$ cat src/rtl/lc3Pkg.sv
// Shared LC-3 types and constants for the memory interface: FSM states,
// device register addresses and the device-address decode helper.
package lc3Pkg;

  typedef enum logic [1:0] {
    IDLE = 2'd0,
    MEM  = 2'd1,
    DEV  = 2'd2,
    DONE = 2'd3
  } MemIfStates;

  localparam logic [15:0] ADDR_KBSR = 16'hFE00;
  localparam logic [15:0] ADDR_KBDR = 16'hFE02;
  localparam logic [15:0] ADDR_DSR  = 16'hFE04;
  localparam logic [15:0] ADDR_DDR  = 16'hFE06;
  localparam logic [15:0] ADDR_MCR  = 16'hFFFE;

  // Only the five named registers are devices; the rest of xFExx falls through to memory.
  function automatic logic is_dev_addr(input logic [15:0] addr);
    return (addr == ADDR_KBSR) || (addr == ADDR_KBDR) || (addr == ADDR_DSR) ||
           (addr == ADDR_DDR)  || (addr == ADDR_MCR);
  endfunction

endpackage

$ cat src/rtl/lc3_mmio_regs.sv
// LC-3 device registers (KBSR, KBDR, DSR, DDR, MCR) with keyboard/display
// handshakes and the keyboard interrupt request.
module lc3_mmio_regs
  import lc3Pkg::*;
(
  input  logic        clk,
  input  logic        rst,
  input  logic        acc_i,
  input  logic        we_i,
  input  logic [15:0] addr_i,
  input  logic [15:0] wdata_i,
  output logic [15:0] rdata_o,
  input  logic        kbd_valid_i,
  input  logic [7:0]  kbd_data_i,
  output logic        dsp_valid_o,
  output logic [7:0]  dsp_data_o,
  input  logic        dsp_ready_i,
  output logic        kbd_int_o,
  output logic        run_o
);

  logic        kbd_rdy_q, kbd_rdy_d;
  logic        kbd_ie_q, kbd_ie_d;
  logic [7:0]  kbdr_q, kbdr_d;
  logic        dsp_vld_q, dsp_vld_d;
  logic [7:0]  dsp_data_q, dsp_data_d;
  logic [15:0] mcr_q, mcr_d;

  logic wr_kbsr, rd_kbdr, wr_ddr, wr_mcr;

  assign wr_kbsr = acc_i &  we_i & (addr_i == ADDR_KBSR);
  assign rd_kbdr = acc_i & ~we_i & (addr_i == ADDR_KBDR);
  assign wr_ddr  = acc_i &  we_i & (addr_i == ADDR_DDR);
  assign wr_mcr  = acc_i &  we_i & (addr_i == ADDR_MCR);

  always_comb begin
    kbd_rdy_d  = kbd_rdy_q;
    kbd_ie_d   = kbd_ie_q;
    kbdr_d     = kbdr_q;
    dsp_vld_d  = dsp_vld_q;
    dsp_data_d = dsp_data_q;
    mcr_d      = mcr_q;

    // A keystroke landing on the same cycle as a KBDR read wins, so it is not lost.
    if (rd_kbdr)     kbd_rdy_d = 1'b0;
    if (kbd_valid_i) begin
      kbd_rdy_d = 1'b1;
      kbdr_d    = kbd_data_i;
    end
    if (wr_kbsr) kbd_ie_d = wdata_i[14];

    if (dsp_vld_q && dsp_ready_i) dsp_vld_d = 1'b0;
    if (wr_ddr) begin
      dsp_vld_d  = 1'b1;
      dsp_data_d = wdata_i[7:0];
    end

    if (wr_mcr) mcr_d = wdata_i;
  end

  always_comb begin
    rdata_o = 16'h0000;
    case (addr_i)
      ADDR_KBSR: rdata_o = {kbd_rdy_q, kbd_ie_q, 14'b0};
      ADDR_KBDR: rdata_o = {8'h00, kbdr_q};
      ADDR_DSR:  rdata_o = {~dsp_vld_q, 15'b0};
      ADDR_MCR:  rdata_o = mcr_q;
      default:   rdata_o = 16'h0000;
    endcase
  end

  always_ff @(posedge clk or posedge rst) begin
    if (rst) begin
      kbd_rdy_q  <= 1'b0;
      kbd_ie_q   <= 1'b0;
      kbdr_q     <= 8'h00;
      dsp_vld_q  <= 1'b0;
      dsp_data_q <= 8'h00;
      mcr_q      <= 16'h8000;
    end else begin
      kbd_rdy_q  <= kbd_rdy_d;
      kbd_ie_q   <= kbd_ie_d;
      kbdr_q     <= kbdr_d;
      dsp_vld_q  <= dsp_vld_d;
      dsp_data_q <= dsp_data_d;
      mcr_q      <= mcr_d;
    end
  end

  assign dsp_valid_o = dsp_vld_q;
  assign dsp_data_o  = dsp_data_q;
  assign kbd_int_o   = kbd_rdy_q & kbd_ie_q;
  assign run_o       = mcr_q[15];

endmodule

$ cat src/rtl/lc3_mem_if.sv
// LC-3 memory / MMIO interface: access FSM, fixed-latency external memory port
// and the device register block.
module lc3_mem_if
  import lc3Pkg::*;
#(
  parameter int MEM_LATENCY = 2,
  parameter int ADDR_W      = 16
) (
  input  logic              clk,
  input  logic              rst,
  input  logic              memEN,
  input  logic              memWE,
  input  logic [ADDR_W-1:0] MAR,
  input  logic [15:0]       MDR,
  output logic              memRDY,
  output logic [15:0]       rdata,
  output logic              mem_ce,
  output logic              mem_we,
  output logic [ADDR_W-1:0] mem_addr,
  output logic [15:0]       mem_wdata,
  input  logic [15:0]       mem_rdata,
  input  logic              kbd_valid,
  input  logic [7:0]        kbd_data,
  output logic              dsp_valid,
  output logic [7:0]        dsp_data,
  input  logic              dsp_ready,
  output logic              kbd_int,
  output logic              run
);

  localparam logic [3:0] LAT = 4'(MEM_LATENCY);

  MemIfStates        state_q, state_d;
  logic [3:0]        cnt_q, cnt_d;
  logic [ADDR_W-1:0] addr_q, addr_d;
  logic [15:0]       wdata_q, wdata_d;
  logic              we_q, we_d;
  logic              ce_q, ce_d;
  logic [15:0]       rdata_q, rdata_d;
  logic [15:0]       dev_rdata;
  logic              dev_acc;

  assign dev_acc = (state_q == DEV);

  always_comb begin
    state_d = state_q;
    cnt_d   = cnt_q;
    addr_d  = addr_q;
    wdata_d = wdata_q;
    we_d    = we_q;
    ce_d    = 1'b0;
    rdata_d = rdata_q;

    case (state_q)
      IDLE: begin
        if (memEN) begin
          addr_d  = MAR;
          wdata_d = MDR;
          we_d    = memWE;
          cnt_d   = 4'd0;
          if (is_dev_addr(MAR)) begin
            state_d = DEV;
          end else begin
            state_d = MEM;
            ce_d    = 1'b1;
          end
        end
      end
      // Counter runs from the mem_ce cycle; data is sampled once LAT cycles have elapsed.
      MEM: begin
        if (cnt_q == LAT) begin
          if (!we_q) rdata_d = mem_rdata;
          state_d = DONE;
        end else begin
          cnt_d = cnt_q + 4'd1;
        end
      end
      DEV: begin
        if (!we_q) rdata_d = dev_rdata;
        state_d = DONE;
      end
      DONE:    state_d = IDLE;
      default: state_d = IDLE;
    endcase
  end

  always_ff @(posedge clk or posedge rst) begin
    if (rst) begin
      state_q <= IDLE;
      cnt_q   <= 4'd0;
      addr_q  <= '0;
      wdata_q <= 16'h0000;
      we_q    <= 1'b0;
      ce_q    <= 1'b0;
      rdata_q <= 16'h0000;
    end else begin
      state_q <= state_d;
      cnt_q   <= cnt_d;
      addr_q  <= addr_d;
      wdata_q <= wdata_d;
      we_q    <= we_d;
      ce_q    <= ce_d;
      rdata_q <= rdata_d;
    end
  end

  assign memRDY    = (state_q == DONE);
  assign rdata     = rdata_q;
  assign mem_ce    = ce_q;
  assign mem_we    = ce_q & we_q;
  assign mem_addr  = addr_q;
  assign mem_wdata = wdata_q;

  lc3_mmio_regs u_mmio (
    .clk         (clk),
    .rst         (rst),
    .acc_i       (dev_acc),
    .we_i        (we_q),
    .addr_i      (addr_q),
    .wdata_i     (wdata_q),
    .rdata_o     (dev_rdata),
    .kbd_valid_i (kbd_valid),
    .kbd_data_i  (kbd_data),
    .dsp_valid_o (dsp_valid),
    .dsp_data_o  (dsp_data),
    .dsp_ready_i (dsp_ready),
    .kbd_int_o   (kbd_int),
    .run_o       (run)
  );

endmodule

$ cat config.mk
export PLATFORM = asap7
export DESIGN_NAME = lc3_mem_if
export DESIGN_NICKNAME = d
export VERILOG_FILES = /design/src/rtl/lc3Pkg.sv /design/src/rtl/lc3_mmio_regs.sv /design/src/rtl/lc3_mem_if.sv
export SDC_FILE = /design/constraint.sdc
export NUM_CORES = 1
export LEC_CHECK = 0
export BUFFER_PORTS_ARGS = -buffer_cell BUFx4_ASAP7_75t_R
export CORE_ASPECT_RATIO = 1.1
export CORE_MARGIN = 1
export CORE_UTILIZATION = 35
export CORNER = BC
export DETAILED_ROUTE_END_ITERATION = 10
export SKIP_CTS_REPAIR_TIMING = 1
export SYNTH_ARGS = -nofsm -noshare
export SYNTH_HDL_FRONTEND = slang
export SYNTH_HIERARCHICAL = 1
export SYNTH_MINIMUM_KEEP_SIZE = 0
export SYNTH_SLANG_ARGS = --single-unit
$ cat constraint.sdc
# times in ps, capacitances in fF
create_clock -name clk -period 280 [get_ports clk]
set_clock_uncertainty 10 [all_clocks]
set_input_delay 70 -clock clk [delete_from_list [all_inputs] [get_ports clk]]
set_output_delay 70 -clock clk [all_outputs]
set_load 3 [all_outputs]
==> impl_metrics.csv, run 1 <==
group,metric,value,unit
floorplan,floorplan.io_pins,124,
sta,setup_viol_count_final,0,
synth,synth.most_common_cell,"INVx1",
power_and_ir_drop,seq_power_share,30.9,%
finish,post_layout_nonfiller_instances,823,
clocking,tritoncts,"built",
detailed_routing,post-route-drc-count,0,
global_routing,grt_first_pass_wirelength,2560,um
synth,synthesis.area,72.2,um^2
floorplan,die_x,15.7,um
global_routing,groute.usage.overall,7.45,%
critical_path,worstPathMaxFanout,16,
critical_path,required,306,ps
synth,netlist_instances,510,
sta,timing.final.crit_period,260,ps
power_and_ir_drop,vdd.ir_drop.worst,5.73,mV
critical_path,worst_setup_path_end_kind,"register",
global_routing,m4_usage,2.72,%
synth,ys_types,35,
clocking,clock_latency,49,ps
floorplan,fp.dieArea,268,um^2
critical_path,timing.critical_path.slowest_cell_delay,42,ps
synth,seq_area_frac_synth,47.7,%
sta,setup_total_negative_slack,0,ps
power_and_ir_drop,pwr_density_cell,25600,nW/um^2
finish,share_of_post_route_cells_with_drive_strength_above_1,33.4,%
synth,synth_async_sr_flop_share,100,%
synth,ys_seq_elements,91,
detailed_routing,wl_per_cell,1.95,um
floorplan,chipHeight,17.1,um
synth,yosys_most_used_dff,"DFFASRHQNx1",
detailed_routing,drt_pre_antenna_iters,4,
worst_hold_path,holdCritPathClass,"primary input to register",
critical_path,timing.critical_path.slowest_stage_cell,"DFFASRHQNx1",
place,gp_congestion,0.559,
synth,ys_top_cells_by_area,"DFFASRHQNx1 (48%), OA21x2 (9.6%), AO21x1 (7.1%)",
global_routing,grt_util_m2,17.2,%
clocking,cts.clk_slew.worst_paths,20,ps
floorplan,core_area,203,um^2
finish,antenna_cell_count,0,
power_and_ir_drop,share_comb_of_total_power,56.8,%
clocking,clockRootBuffer,"BUFx4",
clocking,cts_max_path_buffers,2,
power_and_ir_drop,static-leakage-power,43.1,nW
synth,synth_top_area_share,47.7,%
synth,yosysWarnings,33,
global_routing,groute.layer.m3.usage,13.9,%
power_and_ir_drop,internal_power,1.40,mW
synth,postSynthAreaPerCell,0.142,um^2
clocking,clock_sink_count,91,
place,post-dp-hpwl,1240,um
global_routing,grt_overflow,0,
power_and_ir_drop,p_sw,913,uW
job,max_cap_viol_count,0,
global_routing,grt-busiest-layer,"M2",
clocking,cts_inserted_buffers,9,
global_routing,pin_count_of_the_biggest_net_entering_global_routing,57,
sta,drv_slew,0,
critical_path,crit_chain,"INVx1 -> AND4x1 -> NAND2x1 -> OR5x1 -> BUFx3 -> OAI22x1 -> OR3x1 -> AO221x2 -> OA21x2",
floorplan,core.rowCount,55,
sta,fin_crit_sh,92.8,%
detailed_routing,dr_total_vias,5303,
sta,timing.final.hold_violations,0,
critical_path,worstSetupPathType,"register to register",
critical_path,crit_path_start_kind,"register",
detailed_routing,detailedRoute.firstIterationViolations,77,
place,dpl.cell_count,807,
power_and_ir_drop,power_frac_clock,12.3,%
status,outcome,"finished, final reports clean",
detailed_routing,route.detailed.vias_per_inst,6.44,
clocking,h-tree-depth,3,
critical_path,worst_ep_arrival_time,286,ps
floorplan,floorplan.initialDensity,35.6,%
sta,tightest_slew,130,ps
finish,synthToLayoutAreaGrowth,25.4,%
detailed_routing,finalWirelength,1600,um
sta,timing.fmax,3.85,GHz
finish,final_nets,770,
sta,maxSlewHeadroom,59.4,%
detailed_routing,final_antenna_net_count,0,
sta,grt_setup_unrepaired,"false",
power_and_ir_drop,power.share.switching,39.4,%
synth,yosys.area.top_type,"DFFASRHQNx1",
place,port_buffers,123,
synth,synth_top_cells_by_count,"INVx1 (93), DFFASRHQNx1 (91), OA21x2 (68)",
global_routing,vias_in_the_first_global_route,5059,
## critical path, delay by kind of cell, from the launching register on
kind / cells / cell delay, ps
compound gates: 3 / 51
buf+inv: 2 / 39
simple gates: 4 / 100
flops: 1 / 42
## power by group through the flow
stage               combinational (mW)  clock, mW  sequential, mW
floorplan                         1.01          0           0.730
global placement                  1.31          0           0.730
detailed placement                1.32          0           0.733
CTS                               1.32      0.289           0.718
global route                      1.38      0.304           0.723
finish                            1.32      0.284           0.717
## through the flow
stage / hold slack, ps / total power [mW] / worst slack (ps) / cell area, um^2 / util (%)
2_1_floorplan: 29.6 / 1.74 / 24.4 / 76.1 / -
3_3_place_gp: 31.3 / 2.04 / 29.2 / 89.0 / 43.9
3_5_place_dp: 31.7 / 2.05 / 25.0 / 89.0 / 43.9
4_1_cts: 17.0 / 2.33 / 20.9 / 90.6 / 44.6
5_1_grt: 16.2 / 2.40 / 11.3 / 90.6 / 44.6
6_report: 18.9 / 2.32 / 20.3 / 90.6 / 44.6
## state kept, by name, summed over array words and instances, names as in the netlist
name                count
mem_addr               16
u_mmio/dsp_valid_o      1
mem_ce                  1
mem_wdata              16
cnt_q                   4
rdata                  16
u_mmio/kbd_rdy_q        1
u_mmio/mcr_q           16
state_q                 2
u_mmio/kbdr_q           8
u_mmio/dsp_data_o       8
u_mmio/kbd_ie_q         1
we_q                    1
## routing by layer
layer | routed length [um] | vias to the layer above
M1 | - | 2029
M2 | 627 | 2892
M3 | 735 | 312
M4 | 165 | 70
M5 | 74 | 0
M6 | 0 | 0
M7 | 0 | -
## path summary, 6_finish.rpt
check | cells past startpoint | slack, ps | startpoint | to
max | 9 | 20 | mem_addr[14] | rdata[1]
min | 2 | 19 | dsp_ready | u_mmio/dsp_valid_o
max reg2reg | 9 | 20 | mem_addr[14] | rdata[1]
min reg2reg | 1 | 32 | u_mmio/mcr_q[11] | u_mmio/mcr_q[11]
max in group asynchronous | 3 | 172 | rst | u_mmio/mcr_q[15]
min in group asynchronous | 2 | 30 | rst | u_mmio/mcr_q[2]
## kinds of logic after synthesis
kind of cell    after synthesis  share of synthesized area [%]
simple gates                106                           14.3
buf+inv                     132                           11.3
flops                        91                           47.7
xor+xnor                      3                          0.686
other cells                   2                          0.121
compound gates              176                           25.8
## final cells by class
type	instances	area [um^2]
well taps	110	3.21
tie cells	91	3.98
clock buffers	11	1.17
inverters	96	4.26
multi-input cells	285	29.5
repair buffers	134	13.5
flip-flops and latches	91	34.5
clock inverters	5	0.437
fillers	1074	112
## placed cells by master, fill, tap and decap left out, types with 2 or more instances in the layout
master       Yosys  routed
AND2x2           5       5
TIEHIx1          2      91
AO221x2          2       2
OR4x1            6       6
AND2x4           2       2
OAI22x1          8       8
AO21x1          59      59
INVx3            1       3
OAI21x1          4       4
AND4x1          23      23
AOI21x1         18      18
INVx2            2       2
BUFx4            0     132
OA21x2          68      68
OR3x1           19      19
AND5x1           2       2
DFFASRHQNx1     91      91
INVx5            0       2
OR5x1            5       5
AND3x1           9       9
NAND2x1         14      14
BUFx3            7      11
NOR2x1          17      17
AO221x1         14      14
XNOR2x2          2       2
INVx1           93      93
(Power assumes the default switching activity.)
==> run 2, diff against run 1 <==
--- a/config.mk
+++ b/config.mk
@@ -6,11 +6,14 @@
 export NUM_CORES = 1
 export LEC_CHECK = 0
 export BUFFER_PORTS_ARGS = -buffer_cell BUFx4_ASAP7_75t_R
+export CELL_PAD_IN_SITES_DETAIL_PLACEMENT = 1
+export CELL_PAD_IN_SITES_GLOBAL_PLACEMENT = 1
 export CORE_ASPECT_RATIO = 1.1
 export CORE_MARGIN = 1
 export CORE_UTILIZATION = 35
 export CORNER = BC
 export DETAILED_ROUTE_END_ITERATION = 10
+export PLACE_DENSITY_LB_ADDON = 0.1
 export SKIP_CTS_REPAIR_TIMING = 1
 export SYNTH_ARGS = -nofsm -noshare
 export SYNTH_HDL_FRONTEND = slang
==> run 2 against run 1 <==
  * Final area is 0.48% higher
  * Final cell count increased by 0.24%
  * Combinational power about the same
  * Non-clock buffer count rose by 2
  * Register-to-register slack worse by 2 ps
  * Clock power down 2%
  * Flip-flop and latch count stayed put
  * Critical path depth is the same
  * Maximum frequency decreased by 0.74%
  * Critical path type unchanged
==> impl_metrics.csv, run 2 (synthesis results as in run 1) <==
group,metric,value,unit
sta,timing.final.crit_period,262,ps
place,gp_congestion,0.565,
floorplan,die_x,15.7,um
critical_path,worstPathMaxFanout,16,
sta,tightest_slew,142,ps
critical_path,timing.critical_path.slowest_cell_delay,42,ps
global_routing,grt_first_pass_wirelength,2820,um
detailed_routing,final_antenna_net_count,0,
global_routing,pin_count_of_the_biggest_net_entering_global_routing,39,
critical_path,required,306,ps
floorplan,floorplan.initialDensity,35.6,%
critical_path,reg2reg_setup_slack,18,ps
finish,ff_latch_area,34.5,um^2
critical_path,timing.critical_path.slowest_stage_cell,"DFFASRHQNx1",
power_and_ir_drop,seq_power_share,30.9,%
clocking,h-tree-depth,3,
sta,grt_setup_unrepaired,"false",
detailed_routing,finalWirelength,1800,um
status,outcome,"finished, final reports clean",
sta,timing.fmax,3.82,GHz
finish,synthToLayoutAreaGrowth,26.0,%
detailed_routing,route.detailed.vias_per_inst,6.59,
critical_path,crit_path_start_kind,"register",
critical_path,cp.buffers_inverters,2,
power_and_ir_drop,static-leakage-power,43.5,nW
finish,share_of_post_route_cells_with_drive_strength_above_1,33.7,%
power_and_ir_drop,pwr_density_cell,25500,nW/um^2
worst_hold_path,holdCritPathClass,"primary input to async pin",
place,port_buffers,123,
clocking,cts.clk_slew.worst_paths,22,ps
clocking,tritoncts,"built",
power_and_ir_drop,internal_power,1.39,mW
critical_path,worstSetupPathType,"register to register",
finish,layout_commonest_cell,"BUFx4",
global_routing,grt_overflow,0,
detailed_routing,dr_total_vias,5434,
floorplan,chipHeight,17.1,um
detailed_routing,detailedRoute.firstIterationViolations,166,
critical_path,crit_chain,"INVx1 -> AND4x1 -> NAND2x1 -> OR5x1 -> BUFx3 -> OAI22x1 -> OR3x1 -> AO221x2 -> OA21x2",
finish,antenna_cell_count,0,
sta,maxSlewHeadroom,55.5,%
critical_path,worst_ep_arrival_time,288,ps
clocking,clock_sink_count,91,
clocking,clockRootBuffer,"BUFx4",
job,max_cap_viol_count,0,
floorplan,core_area,203,um^2
floorplan,core.rowCount,55,
sta,timing.final.hold_violations,0,
detailed_routing,drt_pre_antenna_iters,4,
finish,fillCellCount,1354,
global_routing,groute.usage.overall,8.31,%
floorplan,fp.dieArea,268,um^2
place,dpl.cell_count,809,
finish,final_nets,772,
finish,layout_common_cells,"BUFx4 (132), INVx1 (92), DFFASRHQNx1 (91), TIEHIx1 (91), OA21x2 (68)",
detailed_routing,wl_per_cell,2.18,um
floorplan,floorplan.io_pins,124,
power_and_ir_drop,vdd.ir_drop.worst,5.54,mV
sta,fin_crit_sh,93.5,%
clocking,clock_latency,50,ps
power_and_ir_drop,share_comb_of_total_power,57.2,%
critical_path,kind_of_cell_with_the_highest_combined_delay_on_the_critical_path,"simple AND/OR/NAND/NOR gates",
sta,setup_total_negative_slack,0,ps
power_and_ir_drop,power_frac_clock,12.0,%
place,post-dp-hpwl,1400,um
power_and_ir_drop,power.share.switching,40.1,%
global_routing,vias_in_the_first_global_route,5313,
power_and_ir_drop,p_sw,933,uW
clocking,cts_inserted_buffers,9,
detailed_routing,post-route-drc-count,0,
finish,post-route-cell-area,91.0,um^2
finish,post_layout_nonfiller_instances,825,
finish,multi_input_comb_area,29.5,um^2
critical_path,worst_setup_path_end_kind,"register",
sta,setup_viol_count_final,0,
clocking,cts_max_path_buffers,2,
sta,drv_slew,0,
place,dpl-instance-area,89.3,um^2
run 2: cell count changes in the layout (fill, tap and decap cells not counted), sizes merged:
| cell | previous run | this run |
|---|---|---|
| CKINVDC | 0 | 1 |
| INV | 101 | 102 |
run 2: layout make-up:
cell class | count | share of cell area (%)
repair buffers | 136 | 15.2
multi-input cells | 285 | 32.4
tie cells | 91 | 4.37
clock buffers | 9 | 1.01
inverters | 96 | 4.69
clock inverters | 7 | 0.897
well taps | 110 | 3.52
flip-flops and latches | 91 | 37.9
run 2: worst paths after layout:
path | start | end | cells after the start
min | rst | u_mmio/mcr_q[4] | 2
min in group clk | dsp_ready | u_mmio/dsp_valid_o | 2
max reg2reg | mem_addr[14] | rdata[1] | 9
max in group asynchronous | rst | rdata[7] | 3
max | mem_addr[14] | rdata[1] | 9
min reg2reg | u_mmio/mcr_q[9] | u_mmio/mcr_q[9] | 1
run 2: worst reg2reg max path, stage by stage, from the launching register on:
cell,delay (ps)
DFFASRHQNx1,42
INVx1,13
AND4x1,32
NAND2x1,17
OR5x1,35
BUFx3,28
OAI22x1,19
OR3x1,16
AO221x2,21
OA21x2,16
run 2: power groups by stage:
stage	Combinational, mW	Sequential [mW]	Clock (mW)
after global placement	1.33	0.730	0
after global routing	1.39	0.725	0.299
after CTS	1.34	0.719	0.285
final	1.33	0.717	0.279
after floorplan	1.01	0.730	0
after detailed placement	1.34	0.734	0
run 2: per-stage QoR:
stage / util (%) / setup slack [ps] / hold slack [ps] / power [mW]
after detailed placement: 44.0 / 24.0 / 31.3 / 2.07
after global routing: 44.9 / 8.84 / 10.2 / 2.41
final: 44.9 / 18.3 / 13.4 / 2.32
after floorplan: - / 24.4 / 29.6 / 1.74
after CTS: 44.9 / 19.4 / 11.2 / 2.34
after global placement: 44.0 / 28.3 / 30.9 / 2.06
run 2: per-layer routing:
| layer | global-route usage [%] | wire length, um | vias to the layer above |
|---|---|---|---|
| M2 | 18.7 | 725 | 3082 |
| M6 | 0 | 0 | 0 |
| M1 | - | - | 2034 |
| M3 | 16.7 | 868 | 248 |
| M4 | 2.75 | 139 | 70 |
| M5 | 2.52 | 65 | 0 |
| M7 | 0 | 0 | - |
==> run 3, diff against run 2 <==
--- a/config.mk
+++ b/config.mk
@@ -20,3 +20,4 @@
 export SYNTH_HIERARCHICAL = 1
 export SYNTH_MINIMUM_KEEP_SIZE = 0
 export SYNTH_SLANG_ARGS = --single-unit
+export TNS_END_PERCENT = 100
==> constraint.sdc (replaced) <==
# times in ps, capacitances in fF
create_clock -name clk -period 280 [get_ports clk]
set_clock_uncertainty 10 [all_clocks]
set_input_delay 28 -clock clk [delete_from_list [all_inputs] [get_ports clk]]
set_output_delay 28 -clock clk [all_outputs]
set_load 3 [all_outputs]
==> run 3 against run 2 <==
  * Critical path depth stayed put
  * Maximum frequency is 0.25% lower
  * Die area is the same
  * Hold slack worse by 9.0 ps
  * Utilization rose by 3.0 points
==> impl_metrics.csv, run 3 (synthesis results as in run 1) <==
group,metric,value,unit
power_and_ir_drop,internal_power,1.41,mW
clocking,clock_sink_count,91,
clocking,cts.clk_slew.worst_paths,23,ps
critical_path,worstSetupPathType,"register to register",
power_and_ir_drop,p_sw,937,uW
place,gp_congestion,0.555,
detailed_routing,post-route-drc-count,0,
global_routing,grt_util_m2,18.3,%
worst_hold_path,holdCritPathClass,"primary input to async pin",
power_and_ir_drop,pwr_density_cell,24200,nW/um^2
finish,fillCellCount,1410,
global_routing,pin_count_of_the_biggest_net_entering_global_routing,39,
sta,fin_crit_sh,93.7,%
floorplan,die_x,15.7,um
clocking,clock_latency,50,ps
detailed_routing,m4RoutedLength,148,um
global_routing,grt_first_pass_wirelength,2800,um
power_and_ir_drop,static-leakage-power,47.0,nW
detailed_routing,wl_m3,912,um
detailed_routing,detailedRoute.firstIterationViolations,147,
sta,setup_viol_count_final,0,
detailed_routing,final_antenna_net_count,0,
sta,drv_slew,0,
clocking,h-tree-depth,3,
place,port_buffers,123,
global_routing,groute.usage.overall,8.27,%
global_routing,grt-busiest-layer,"M2",
detailed_routing,wl_per_cell,2.03,um
floorplan,fp.dieArea,268,um^2
job,max_cap_viol_count,0,
status,outcome,"finished, final reports clean",
sta,hold_ws,4.36,ps
floorplan,floorplan.initialDensity,35.6,%
finish,final_nets,857,
place,post-dp-hpwl,1370,um
global_routing,vias_in_the_first_global_route,5352,
detailed_routing,route.detailed.vias_per_inst,6.32,
power_and_ir_drop,vdd.ir_drop.worst,7.12,mV
finish,post_layout_nonfiller_instances,910,
clocking,clockRootBuffer,"BUFx4",
power_and_ir_drop,share_comb_of_total_power,57.6,%
sta,setup_total_negative_slack,0,ps
power_and_ir_drop,power.share.switching,39.9,%
finish,layout_common_cells,"BUFx4 (132), INVx1 (92), DFFASRHQNx1 (91), TIEHIx1 (91), BUFx2 (88)",
power_and_ir_drop,seq_power_share,30.6,%
sta,maxSlewHeadroom,56.7,%
global_routing,groute.layer.m3.usage,16.5,%
global_routing,grt_overflow,0,
floorplan,floorplan.io_pins,124,
critical_path,worstPathMaxFanout,16,
detailed_routing,detailed_routing_wirelength_on_m2,720,um
sta,timing.fmax,3.81,GHz
finish,ff_latch_area,34.5,um^2
critical_path,reg2reg_setup_slack,18,ps
finish,multi_input_comb_area,29.5,um^2
sta,tightest_slew,138,ps
sta,timing.final.crit_period,262,ps
floorplan,core_area,203,um^2
finish,synthToLayoutAreaGrowth,34.4,%
power_and_ir_drop,total_power_consumption_of_the_routed_design,2.35,mW
critical_path,worst_setup_path_end_kind,"register",
sta,timing.final.hold_violations,0,
sta,grt_setup_unrepaired,"false",
clocking,cts_max_path_buffers,2,
clocking,cts_inserted_buffers,9,
detailed_routing,dr_total_vias,5748,
floorplan,core.rowCount,55,
finish,layout_commonest_cell,"BUFx4",
detailed_routing,drt_pre_antenna_iters,4,
floorplan,chipHeight,17.1,um
power_and_ir_drop,power_frac_clock,11.8,%
place,dpl.cell_count,806,
critical_path,worst_ep_arrival_time,289,ps
critical_path,crit_path_start_kind,"register",
clocking,tritoncts,"built",
finish,share_of_post_route_cells_with_drive_strength_above_1,40.8,%
finish,antenna_cell_count,0,
critical_path,required,306,ps
global_routing,m4_usage,3.18,%
detailed_routing,finalWirelength,1850,um
## run 3: changes by cell type in the layout (fill, tap and decap cells not counted)
cell    change
BUFx3       -2
INVx5       -1
INVx4       +2
INVx3       -1
BUFx6f      -1
BUFx2      +88
## run 3: final timing paths
kind	end	depth (start not counted)	start
min in group clk	u_mmio/kbdr_q[6]	4	kbd_data[6]
hold reg to reg	u_mmio/mcr_q[10]	1	u_mmio/mcr_q[10]
hold / removal	rdata[13]	3	rst
setup reg to reg	rdata[1]	9	mem_addr[14]
setup / recovery	rdata[1]	9	mem_addr[14]
max in group asynchronous	u_mmio/dsp_data_o[5]	4	rst
## run 3: routing by layer
metal  vias up  share of wire [%]
M1        2204                  -
M3         271                 49
M6           0                  0
M2        3201                 39
M4          72                8.0
M7           -                  0
M5           0                3.6
## run 3: layout make-up
cell class,instances,share of cell area [%]
Tie cell,91,4.10
Inverter,96,4.40
Multi-Input combinational cell,285,30.4
Clock buffer,9,0.946
Sequential cell,91,35.5
Timing Repair Buffer,221,20.5
Tap cell,110,3.30
Clock inverter,7,0.841
## run 3: through the flow
stage          cell area [um^2]  worst slack [ps]  utilization (%)
6_report                   97.1              17.7             47.9
5_1_grt                    97.1              12.6             47.9
4_1_cts                    90.7              20.6             44.7
3_5_place_dp               89.0              24.8             43.9
3_3_place_gp               89.0              27.2             43.9
2_1_floorplan              76.1              24.4                -
## run 3: critical path, cell delays in order (launching register included)
cell and delay, ps:
DFFASRHQNx1 43, INVx1 12, AND4x1 32, NAND2x1 18, OR5x1 34, BUFx3 27
OAI22x1 16, OR3x1 15, AO221x2 20, OA21x2 16
## run 3: power groups by stage
stage          clock [mW]  sequential, mW  combinational (mW)
2_1_floorplan           0           0.730                1.01
5_1_grt             0.298           0.727                1.42
6_report            0.277           0.719                1.35
3_5_place_dp            0           0.735                1.33
4_1_cts             0.284           0.720                1.34
3_3_place_gp            0           0.733                1.33
